### config.mk
export PLATFORM = asap7
export DESIGN_NAME = pipe_drain_buffer
export DESIGN_NICKNAME = d
export VERILOG_FILES = /design/src/rtl/pipe_drain_buffer.sv
export SDC_FILE = /design/constraint.sdc
export NUM_CORES = 1
export LEC_CHECK = 0
export BUFFER_PORTS_ARGS = -buffer_cell BUFx2_ASAP7_75t_R
export CORE_ASPECT_RATIO = 0.5
export CORE_MARGIN = 3
export CORE_UTILIZATION = 42
export CORNER = BC
export DETAILED_ROUTE_END_ITERATION = 10
export PLACE_DENSITY_LB_ADDON = 0.12
export SETUP_SLACK_MARGIN = 5.0
export SLEW_MARGIN = 40
export SYNTH_ARGS = -nofsm -noshare
export SYNTH_HDL_FRONTEND = slang
export SYNTH_SLANG_ARGS = --single-unit
### constraint.sdc
# times in ps, capacitances in fF
create_clock -name clk -period 235 [get_ports clk]
set_input_delay 47 -clock clk [delete_from_list [all_inputs] [get_ports clk]]
set_output_delay 47 -clock clk [all_outputs]
set_load 10 [all_outputs]
### src/rtl/pipe_drain_buffer.sv
// ============================================================================
// pipe_drain_buffer : tail FIFO of an enable-gated pipeline with a stall-safe
// advance enable. Optional stall counter is enabled by DRAIN_STALL_CNT_EN.
// Revision: 1.0
// ============================================================================
`default_nettype none

module pipe_drain_buffer #(
  parameter int DATA_WIDTH = 16,
  parameter int DEPTH      = 4
) (
  input  logic                         clk,
  input  logic                         rst,
  input  logic                         s_valid,
  input  logic [DATA_WIDTH-1:0]        s_data,
  output logic                         pipe_en,
  output logic                         m_valid,
  output logic [DATA_WIDTH-1:0]        m_data,
  input  logic                         m_ready,
  output logic [$clog2(DEPTH+1)-1:0]   count
`ifdef DRAIN_STALL_CNT_EN
  ,
  output logic [31:0]                  stall_cnt
`endif
);

  localparam int PW = $clog2(DEPTH);
  localparam int CW = $clog2(DEPTH+1);
  localparam logic [CW-1:0] C_FULL_CNT = CW'(DEPTH);

  logic [DATA_WIDTH-1:0] mem_q [DEPTH];
  logic [PW-1:0]         wr_ptr_q, wr_ptr_d;
  logic [PW-1:0]         rd_ptr_q, rd_ptr_d;
  logic [CW-1:0]         count_q, count_d;

  logic w_full;
  logic w_empty;
  logic w_push;
  logic w_pop;

  assign w_full  = (count_q == C_FULL_CNT);
  assign w_empty = (count_q == '0);

  assign m_valid = ~w_empty;
  assign m_data  = mem_q[rd_ptr_q];
  assign count   = count_q;

  assign w_pop   = m_valid & m_ready;
  // Advance only when any word emerging this cycle is guaranteed a slot.
  assign pipe_en = ~rst & (~w_full | w_pop);
  assign w_push  = s_valid & pipe_en;

  always_comb begin
    wr_ptr_d = wr_ptr_q;
    rd_ptr_d = rd_ptr_q;
    count_d  = count_q;
    if (w_push) begin
      wr_ptr_d = wr_ptr_q + PW'(1);
    end
    if (w_pop) begin
      rd_ptr_d = rd_ptr_q + PW'(1);
    end
    if (w_push && !w_pop) begin
      count_d = count_q + CW'(1);
    end else if (w_pop && !w_push) begin
      count_d = count_q - CW'(1);
    end
  end

  always_ff @(posedge clk) begin
    if (rst) begin
      wr_ptr_q <= '0;
      rd_ptr_q <= '0;
      count_q  <= '0;
    end else begin
      wr_ptr_q <= wr_ptr_d;
      rd_ptr_q <= rd_ptr_d;
      count_q  <= count_d;
    end
  end

  // Storage carries no reset; occupancy alone decides what is meaningful.
  always_ff @(posedge clk) begin
    if (w_push) begin
      mem_q[wr_ptr_q] <= s_data;
    end
  end

`ifdef DRAIN_STALL_CNT_EN
  logic [31:0] stall_cnt_q, stall_cnt_d;

  always_comb begin
    stall_cnt_d = stall_cnt_q;
    if (!pipe_en && (stall_cnt_q != 32'hFFFF_FFFF)) begin
      stall_cnt_d = stall_cnt_q + 32'd1;
    end
  end

  always_ff @(posedge clk) begin
    if (rst) begin
      stall_cnt_q <= '0;
    end else begin
      stall_cnt_q <= stall_cnt_d;
    end
  end

  assign stall_cnt = stall_cnt_q;
`endif

endmodule

`default_nettype wire

Word-level counts from Yosys, hierarchy flattened --
Memory sizes are Yosys's and may differ from the RTL's. A register that Yosys moved wholly into a read port is not among the register bits. Index checks and enable logic that the tools add are counted.
Cells by class: add/sub/neg operators 4, equality and inequality tests 1, muxes and demuxes 6, bitwise logic cells 7, reductions and logical operators 6
Operators with widths (count):
- $mux W3 | 2
- $add A2 B1 Y2 const B | 2
- $mux W2 | 2
- $add A3 B1 Y3 const B | 1
- $and A1 B1 Y1 | 3
- $eq A3 B3 Y1 const B | 1
- $logic_not A3 Y1 | 1
- $not A1 Y1 | 3
- $sub A3 B1 Y3 const B | 1
- $logic_and A1 B1 Y1 | 2
- $logic_not A1 Y1 | 2
- $mux W1 | 2
- $reduce_bool A2 Y1 | 1
- $or A1 B1 Y1 | 1
Word-level totals: flip-flop bits (word level) 7, memory bits (writable) 64, input port bits 20, memories 1
Memory list:
- mem_q | depth 4, bits a word 16, rd ports 1, clocked after Yosys merged registers in 1, wr ports 1, RTL line 31 | logic [DATA_WIDTH-1:0] mem_q [DEPTH];

Depth between registers and ports, before layout --
Gate-level depths: netlist (run 1).
depth in word-level cells 10, depth in mapped cells 8, gate-level depth less buffers 4

Worst setup path before layout (run 1) --
No wires, ideal clock.
path kind flip-flop to output port, start point register (tool-made name), end point output port m_data[7], data arrival time 158.9 ps, path slack 29.1 ps, stages on the path, launching flop included 6, path buffers 2, path through DFFHQNx1 > BUFx2 > BUFx2 > NAND2x1 > OA211x2 > AO21x1
RTL lines:
- end: declaration | RTL line 18 | output logic [DATA_WIDTH-1:0] m_data,

==> qor.csv, run 1 <==
metric;value;unit
status;complete, but fails checks;
violations;negative setup slack;
max-vdd-ir-drop;0.00592;V
layout_common_cells;INVx1 (72), DFFHQNx1 (72), AO21x1 (67);
nNetsFinal;481;
fin_hold_ws;5.25;ps
use_m2;10.8;%
fin_util;49.6;%
grt-ovfl-total;0;
vias;3656;
finalCritPeriodShare;104;%
p_per_area;25900;nW/um^2
synthToLayoutAreaGrowth;14.1;%
grt.total_usage;4.75;%
synth_comb_area_leader;compound AO/OA/AOI/OAI gates;
seq_area;21.3;sq um
worstReg2RegStart;count[0]$_SDFFE_PP0P_;
busiest_layer;M2;
cp-start-kind;flip-flop;
slew-limit-headroom;76.3;%
rows;28;
synth_xor_area_share;0.941;%
ys_seq_elements;73;
hold_path_startpoint;rst;
synth_nets;443;
grt_pass1_wl;1800;um
tritoncts;built;
ys_seq_area_share;41.6;%
coreArea;118;sq um
use_m4;2.82;%
fin_area;58.3;sq um
fin_ws;-9.91;ps
place_area;53.5;sq um
drt_iter0_drc;124;
initial_utilization;43.5;%
end_kind;output port;
n_antenna_cell;0;
clk_latency;46;ps
synthFlopType;DFFHQNx1;
drv_slew;0;
clk_pin_slew;17;ps
place_hpwl;744;um
synth_compound_gate_area_share;23.3;%
firstDrtPassIters;4;
grt_pass1_vias;3420;
reg2reg_depth;5;
wl_m3;524;um
synth_fa_ha_area_share;0;%
fillCellCount;601;
rrSetupSlack;52;ps
drive_above_1_share;30.5;%
yosys.area.top_type;DFFHQNx1;
root_buffer;BUFx4;
drc;0;
grt_max_degree;37;
syn_inst;423;
routed_wl;1170;um
p_leak;39.6;nW
final-setup-viol-count;16;
finalHoldViolations;0;
rr_endpoint;mem_q[0][12]$_DFFE_PP_;
cts_made_buffers;9;
yosys-top-cells-area;DFFHQNx1 (42%), AO21x1 (11%), AND3x1 (11%);
clock_sinks;73;
cap_violations;0;
pin_count;41;
vias_per_cell;7.00;
wl_m4;148;um
netlist_area;51.1;sq um
hp-class;primary input to flip-flop;
use_m3;8.42;%
whs_endpoint;count[1]$_SDFFE_PP0P_;
clock.fmax;4080;MHz
die_area;298;sq um
grt_setup_unrepaired;true;
worst_ep_required_time;188;ps
port-buffer-count;40;
multiInputGateArea;23.4;sq um
die_y;13.8;um
wl_m2;465;um
yosys_warnings;1;
die_w;21.6;um
holdPathStages;2;
avgRoutedWirePerCell;2.24;um
synth.avg_cell_area;0.121;sq um
synthSimpleGateAreaFrac;21.5;%
synth_top_area_share;41.6;%
postRouteAntennaNets;0;
ys_async_sr_fraction;0;%
cp_max_fo;6;
clockBufferDepth;2;
worstPathArrival;198;ps
crit_type;flip-flop to output port;
cts_max_level;3;
worst_clock_skew;2.22;ps
fin_crit;245;ps
tightest_slew;75.7;ps
yosys.cell_types.count;24;
gp_congestion;0.526;
## synth_stat cells (3+ instances only)
master / instances
BUFx3: 5
AND3x1: 66
AND2x2: 6
BUFx2: 17
XNOR2x2: 3
NAND2x1: 19
INVx1: 73
AO21x2: 30
DFFHQNx1: 73
OA21x2: 4
AO21x1: 67
NOR2x1: 19
OA211x2: 17
NAND2x2: 4
OR2x2: 3
BUFx12f: 5
## per-stage QoR
| step | setup TNS (ps) | instances | setup slack [ps] | total power, mW |
|---|---|---|---|---|
| 3_5_place_dp | 0 | 501 | 21.6 | 1.07 |
| 2_1_floorplan | 0 | 423 | 29.1 | 1.01 |
| 3_3_place_gp | 0 | 501 | 24.4 | 1.07 |
| 5_1_grt | -248 | 522 | -19.1 | 1.55 |
| 4_1_cts | -141 | 522 | -11.1 | 1.52 |
| 6_report | -137 | 522 | -9.91 | 1.51 |
## what timing repair did
item | CTS | global route
pin swaps | 1 | 4
hold buffers | 0 | 0
setup buffers | 1 | 0
setup endpoints to repair | 16 | 16
gates cloned | 4 | 0
resized for setup | 61 | 1
hold endpoints to repair | 0 | 0
## critical path, cell delays in order, from the launching register on
cell and delay, ps:
DFFHQNx2 42, BUFx6f 18, BUFx16f 18, NAND2x1 6, OA211x2 26, AO21x1 18
BUFx6f 17
## flip-flops by register name, summed over array words and instances, names as in the netlist, named ones only
signal    count
mem_q        64
count         3
rd_ptr_q      2
wr_ptr_q      2
## where the power goes
part           internal [mW]  switching (mW)
clock network          0.243           0.173
logic                  0.203           0.225
registers              0.617          0.0516
## final cells by class
class | instances | share of cell area [%]
Clock buffer | 14 | 3.65
Inverter | 73 | 5.50
Timing Repair Buffer | 56 | 11.1
Tap cell | 56 | 2.80
Sequential cell | 73 | 36.5
Multi-Input combinational cell | 248 | 40.2
Clock inverter | 2 | 0.250
## metal layers
layer	vias to the layer above	part of all wire, %
M7	-	0
M6	0	0
M5	0	2.6
M4	36	13
M3	207	45
M2	1952	40
M1	1461	-
## worst max-delay path by stage
stage / startpoint / end / slack [ps] / cells past startpoint
global placement: m_ready / mem_q[0][12]$_DFFE_PP_ / 24 / 5
detailed placement: m_ready / mem_q[0][13]$_DFFE_PP_ / 22 / 5
global route: flip-flop / m_data[11] / -19 / 6
floorplan: flip-flop / m_data[7] / 29 / 5
CTS: flip-flop / m_data[11] / -11 / 6
finish: flip-flop / m_data[12] / -10 / 6
## cell families (layout without fill, tap and decap cells)
family	count (synthesis)	in the layout
buffers and inverters	102	145
xor gates and xnor gates	3	3
DFF	73	73
and+or+nand+nor	122	122
AOI/OAI and AO/OA	123	123
(Power assumes the default switching activity.)
==> run 2: changes to the inputs <==
- ABC_AREA: not set -> 1
==> run 2 against run 1 <==
Compared with the run above: the flow still finishes with violations (negative setup slack); largest cell class unchanged; via count shrank 15%; clock skew grew 0.61 ps; setup slack gained 3.3 ps; count of clock-buffer cells in the layout grew 2; total power grew 21%; critical path depth shrank 1.
==> qor.csv, run 2 <==
metric;value;unit;change
status;complete, but fails checks;;unchanged
violations;negative setup slack;;unchanged
fin_crit;242;ps;was 245 ps
yosys.cell_types.count;23;;was 24
coreArea;105;sq um;was 118 sq um
clockBufferDepth;2;;unchanged
cts_max_level;3;;unchanged
finalHoldViolations;0;;unchanged
synth_nets;378;;was 443
synth_most_common_cell;AO21x1;;
drive_above_1_share;28.0;%;was 30.5%
grt_pass1_wl;1500;um;was 1800 um
synthSimpleGateAreaFrac;21.7;%;was 21.5%
avgRoutedWirePerCell;2.10;um;was 2.24 um
root_buffer;BUFx4;;unchanged
drv_slew;0;;unchanged
vias;3097;;was 3656
yosys-top-cells-area;DFFHQNx1 (45%), AO21x1 (19%), NOR2x1 (10%);;was DFFHQNx1 (42%), AO21x1 (11%), AND3x1 (11%)
syn_inst;358;;was 423
vias_per_cell;6.81;;was 7.00
tritoncts;built;;unchanged
combPwrFrac;39.9;%;was 28.3%
tightest_slew;71.7;ps;was 75.7 ps
swShare;34.7;%;was 29.7%
clock.fmax;4140;MHz;was 4080 MHz
cap_violations;0;;unchanged
pin_count;41;;unchanged
clk_pin_slew;17;ps;about the same
max-vdd-ir-drop;0.00621;V;was 0.00592 V
clock_sinks;73;;unchanged
worst_clock_skew;2.83;ps;was 2.22 ps
finalCritPeriodShare;103;%;was 104%
power.internal;1.20;mW;was 1.06 mW
die_w;21.0;um;was 21.6 um
synth.top_cells.by_count;AO21x1 (103), DFFHQNx1 (73), NOR2x1 (56), NAND2x1 (40), OA21x2 (19);;was DFFHQNx1 (73), INVx1 (73), AO21x1 (67), AND3x1 (66), AO21x2 (30)
synthFlopType;DFFHQNx1;;unchanged
cp-start-kind;flip-flop;;unchanged
place_hpwl;639;um;was 744 um
layout_commonest_cell;AO21x1;;
p_per_area;33800;nW/um^2;was 25900 nW/um^2
grt_setup_unrepaired;true;;unchanged
drt_iter0_drc;43;;was 124
fillCellCount;548;;was 601
yosys.area.top_type;DFFHQNx1;;unchanged
gp_congestion;0.523;;was 0.526
grt_pass1_vias;2949;;was 3420
ys_async_sr_fraction;0;%;unchanged
grt.total_usage;4.16;%;was 4.75%
firstDrtPassIters;2;;was 4
synth_comb_area_leader;compound AO/OA/AOI/OAI gates;;unchanged
cts_made_buffers;9;;unchanged
synth.avg_cell_area;0.133;sq um;was 0.121 sq um
cp_top_family;flip-flops;;was buffers and inverters
nNetsFinal;418;;was 481
drc;0;;unchanged
max_stage_delay;44;ps;was 42 ps
routed_wl;954;um;was 1170 um
ys_seq_area_share;44.9;%;was 41.6%
synth_compound_gate_area_share;27.4;%;was 23.3%
hp-class;primary input to flip-flop;;unchanged
fin_ws;-6.66;ps;was -9.91 ps
switchingPower;0.636;mW;was 0.449 mW
port-buffer-count;40;;unchanged
cp_max_fo;32;;was 6
rows;26;;was 28
grt_max_degree;34;;was 37
crit_type;flip-flop to output port;;unchanged
cp_cell_sequence;BUFx10, AO21x1, AO21x1, NAND2x1, BUFx6f;;was BUFx6f, BUFx16f, NAND2x1, OA211x2, AO21x1, BUFx6f
die_area;284;sq um;was 298 sq um
total_power;1.83;mW;was 1.51 mW
synth_top_area_share;44.9;%;was 41.6%
n_antenna_cell;0;;unchanged
synthToLayoutAreaGrowth;14.3;%;was 14.1%
ys_seq_elements;73;;unchanged
fin_util;51.6;%;was 49.6%
postRouteAntennaNets;0;;unchanged
grt-ovfl-total;0;;unchanged
initial_utilization;45.2;%;was 43.5%
die_y;13.5;um;was 13.8 um
p_leak;33.9;nW;was 39.6 nW
slowest_stage;DFFHQNx1;;was DFFHQNx2
end_kind;output port;;unchanged
layout_common_cells;AO21x1 (103), DFFHQNx1 (72), NOR2x1 (56);;was INVx1 (72), DFFHQNx1 (72), AO21x1 (67)
clk_latency;46;ps;about the same
crit_path_frequent_cell;AO21x1;;was BUFx6f
slew-limit-headroom;77.6;%;was 76.3%
synth_fa_ha_area_share;0;%;unchanged
top_register;mem_q;;unchanged
netlist_area;47.5;sq um;was 51.1 sq um
seqPwrFrac;40.8;%;was 44.2%
fin_area;54.2;sq um;was 58.3 sq um
largest_reg_flops;64;;unchanged
cp_num_buf_inv;2;;was 3
worstPathArrival;195;ps;was 198 ps
yosys_warnings;1;;unchanged
worst_ep_required_time;188;ps;about the same
place_area;50.7;sq um;was 53.5 sq um
final-setup-viol-count;11;;was 16
synth_xor_area_share;0;%;was 0.941%
clock_power_share;19.3;%;was 27.5%
run 2: cell type report:
| cell class | instances | area (sq um) | share of cell area (%) |
|---|---|---|---|
| Multi-Input combinational cell | 251 | 23.3 | 42.9 |
| Sequential cell | 73 | 21.3 | 39.3 |
| Timing Repair Buffer | 50 | 5.53 | 10.2 |
| Clock buffer | 16 | 1.92 | 3.55 |
| Tap cell | 52 | 1.52 | 2.80 |
| Inverter | 13 | 0.671 | 1.24 |
run 2: kinds of logic after synthesis:
kind of cell           Yosys count
DFF                             73
AOI/OAI and AO/OA              141
and+or+nand+nor                110
buffers and inverters           34
run 2: per-stage QoR:
step	TNS [ps]	hold WS [ps]	setup slack [ps]	std cells
finish	-41.7	16.8	-6.66	455
global route	-142	13.2	-11.8	455
CTS	-23.2	15.1	-2.75	455
detailed placement	0	44.2	26.3	438
global placement	0	44.1	26.1	438
floorplan	0	43.1	17.8	358
run 2: worst paths after layout:
path	from	cells after the start	endpoint	slack, ps
min	s_data[2]	2	mem_q[1][2]$_DFFE_PP_	17
min reg2reg	mem_q[3][1]$_DFFE_PP_	2	mem_q[3][1]$_DFFE_PP_	45
max	flip-flop	5	m_data[2]	-7
max reg2reg	count[1]$_SDFFE_PP0P_	9	mem_q[3][5]$_DFFE_PP_	32
run 2: timing repair:
item / in CTS / in global routing
pin swaps: 5 / 3
gates cloned: 1 / 0
setup buffers: 0 / 0
setup endpoints to repair: 17 / 17
hold buffers: 0 / 0
resized for setup: 58 / 1
endpoints found under the hold margin: 0 / 0
run 2: power groups by stage:
stage	logic [mW]	registers (mW)	clock network, mW
floorplan	0.555	0.755	0
global placement	0.651	0.762	0
detailed placement	0.655	0.763	0
CTS	0.740	0.747	0.359
global route	0.760	0.753	0.374
finish	0.732	0.747	0.353
run 2: routing by layer:
layer,wire length [um],vias to the layer above,global-route usage [%]
M7,0,-,0
M6,0,0,0
M5,37,2,1.34
M4,100,30,2.68
M3,416,123,7.44
M2,400,1675,8.91
M1,-,1267,-
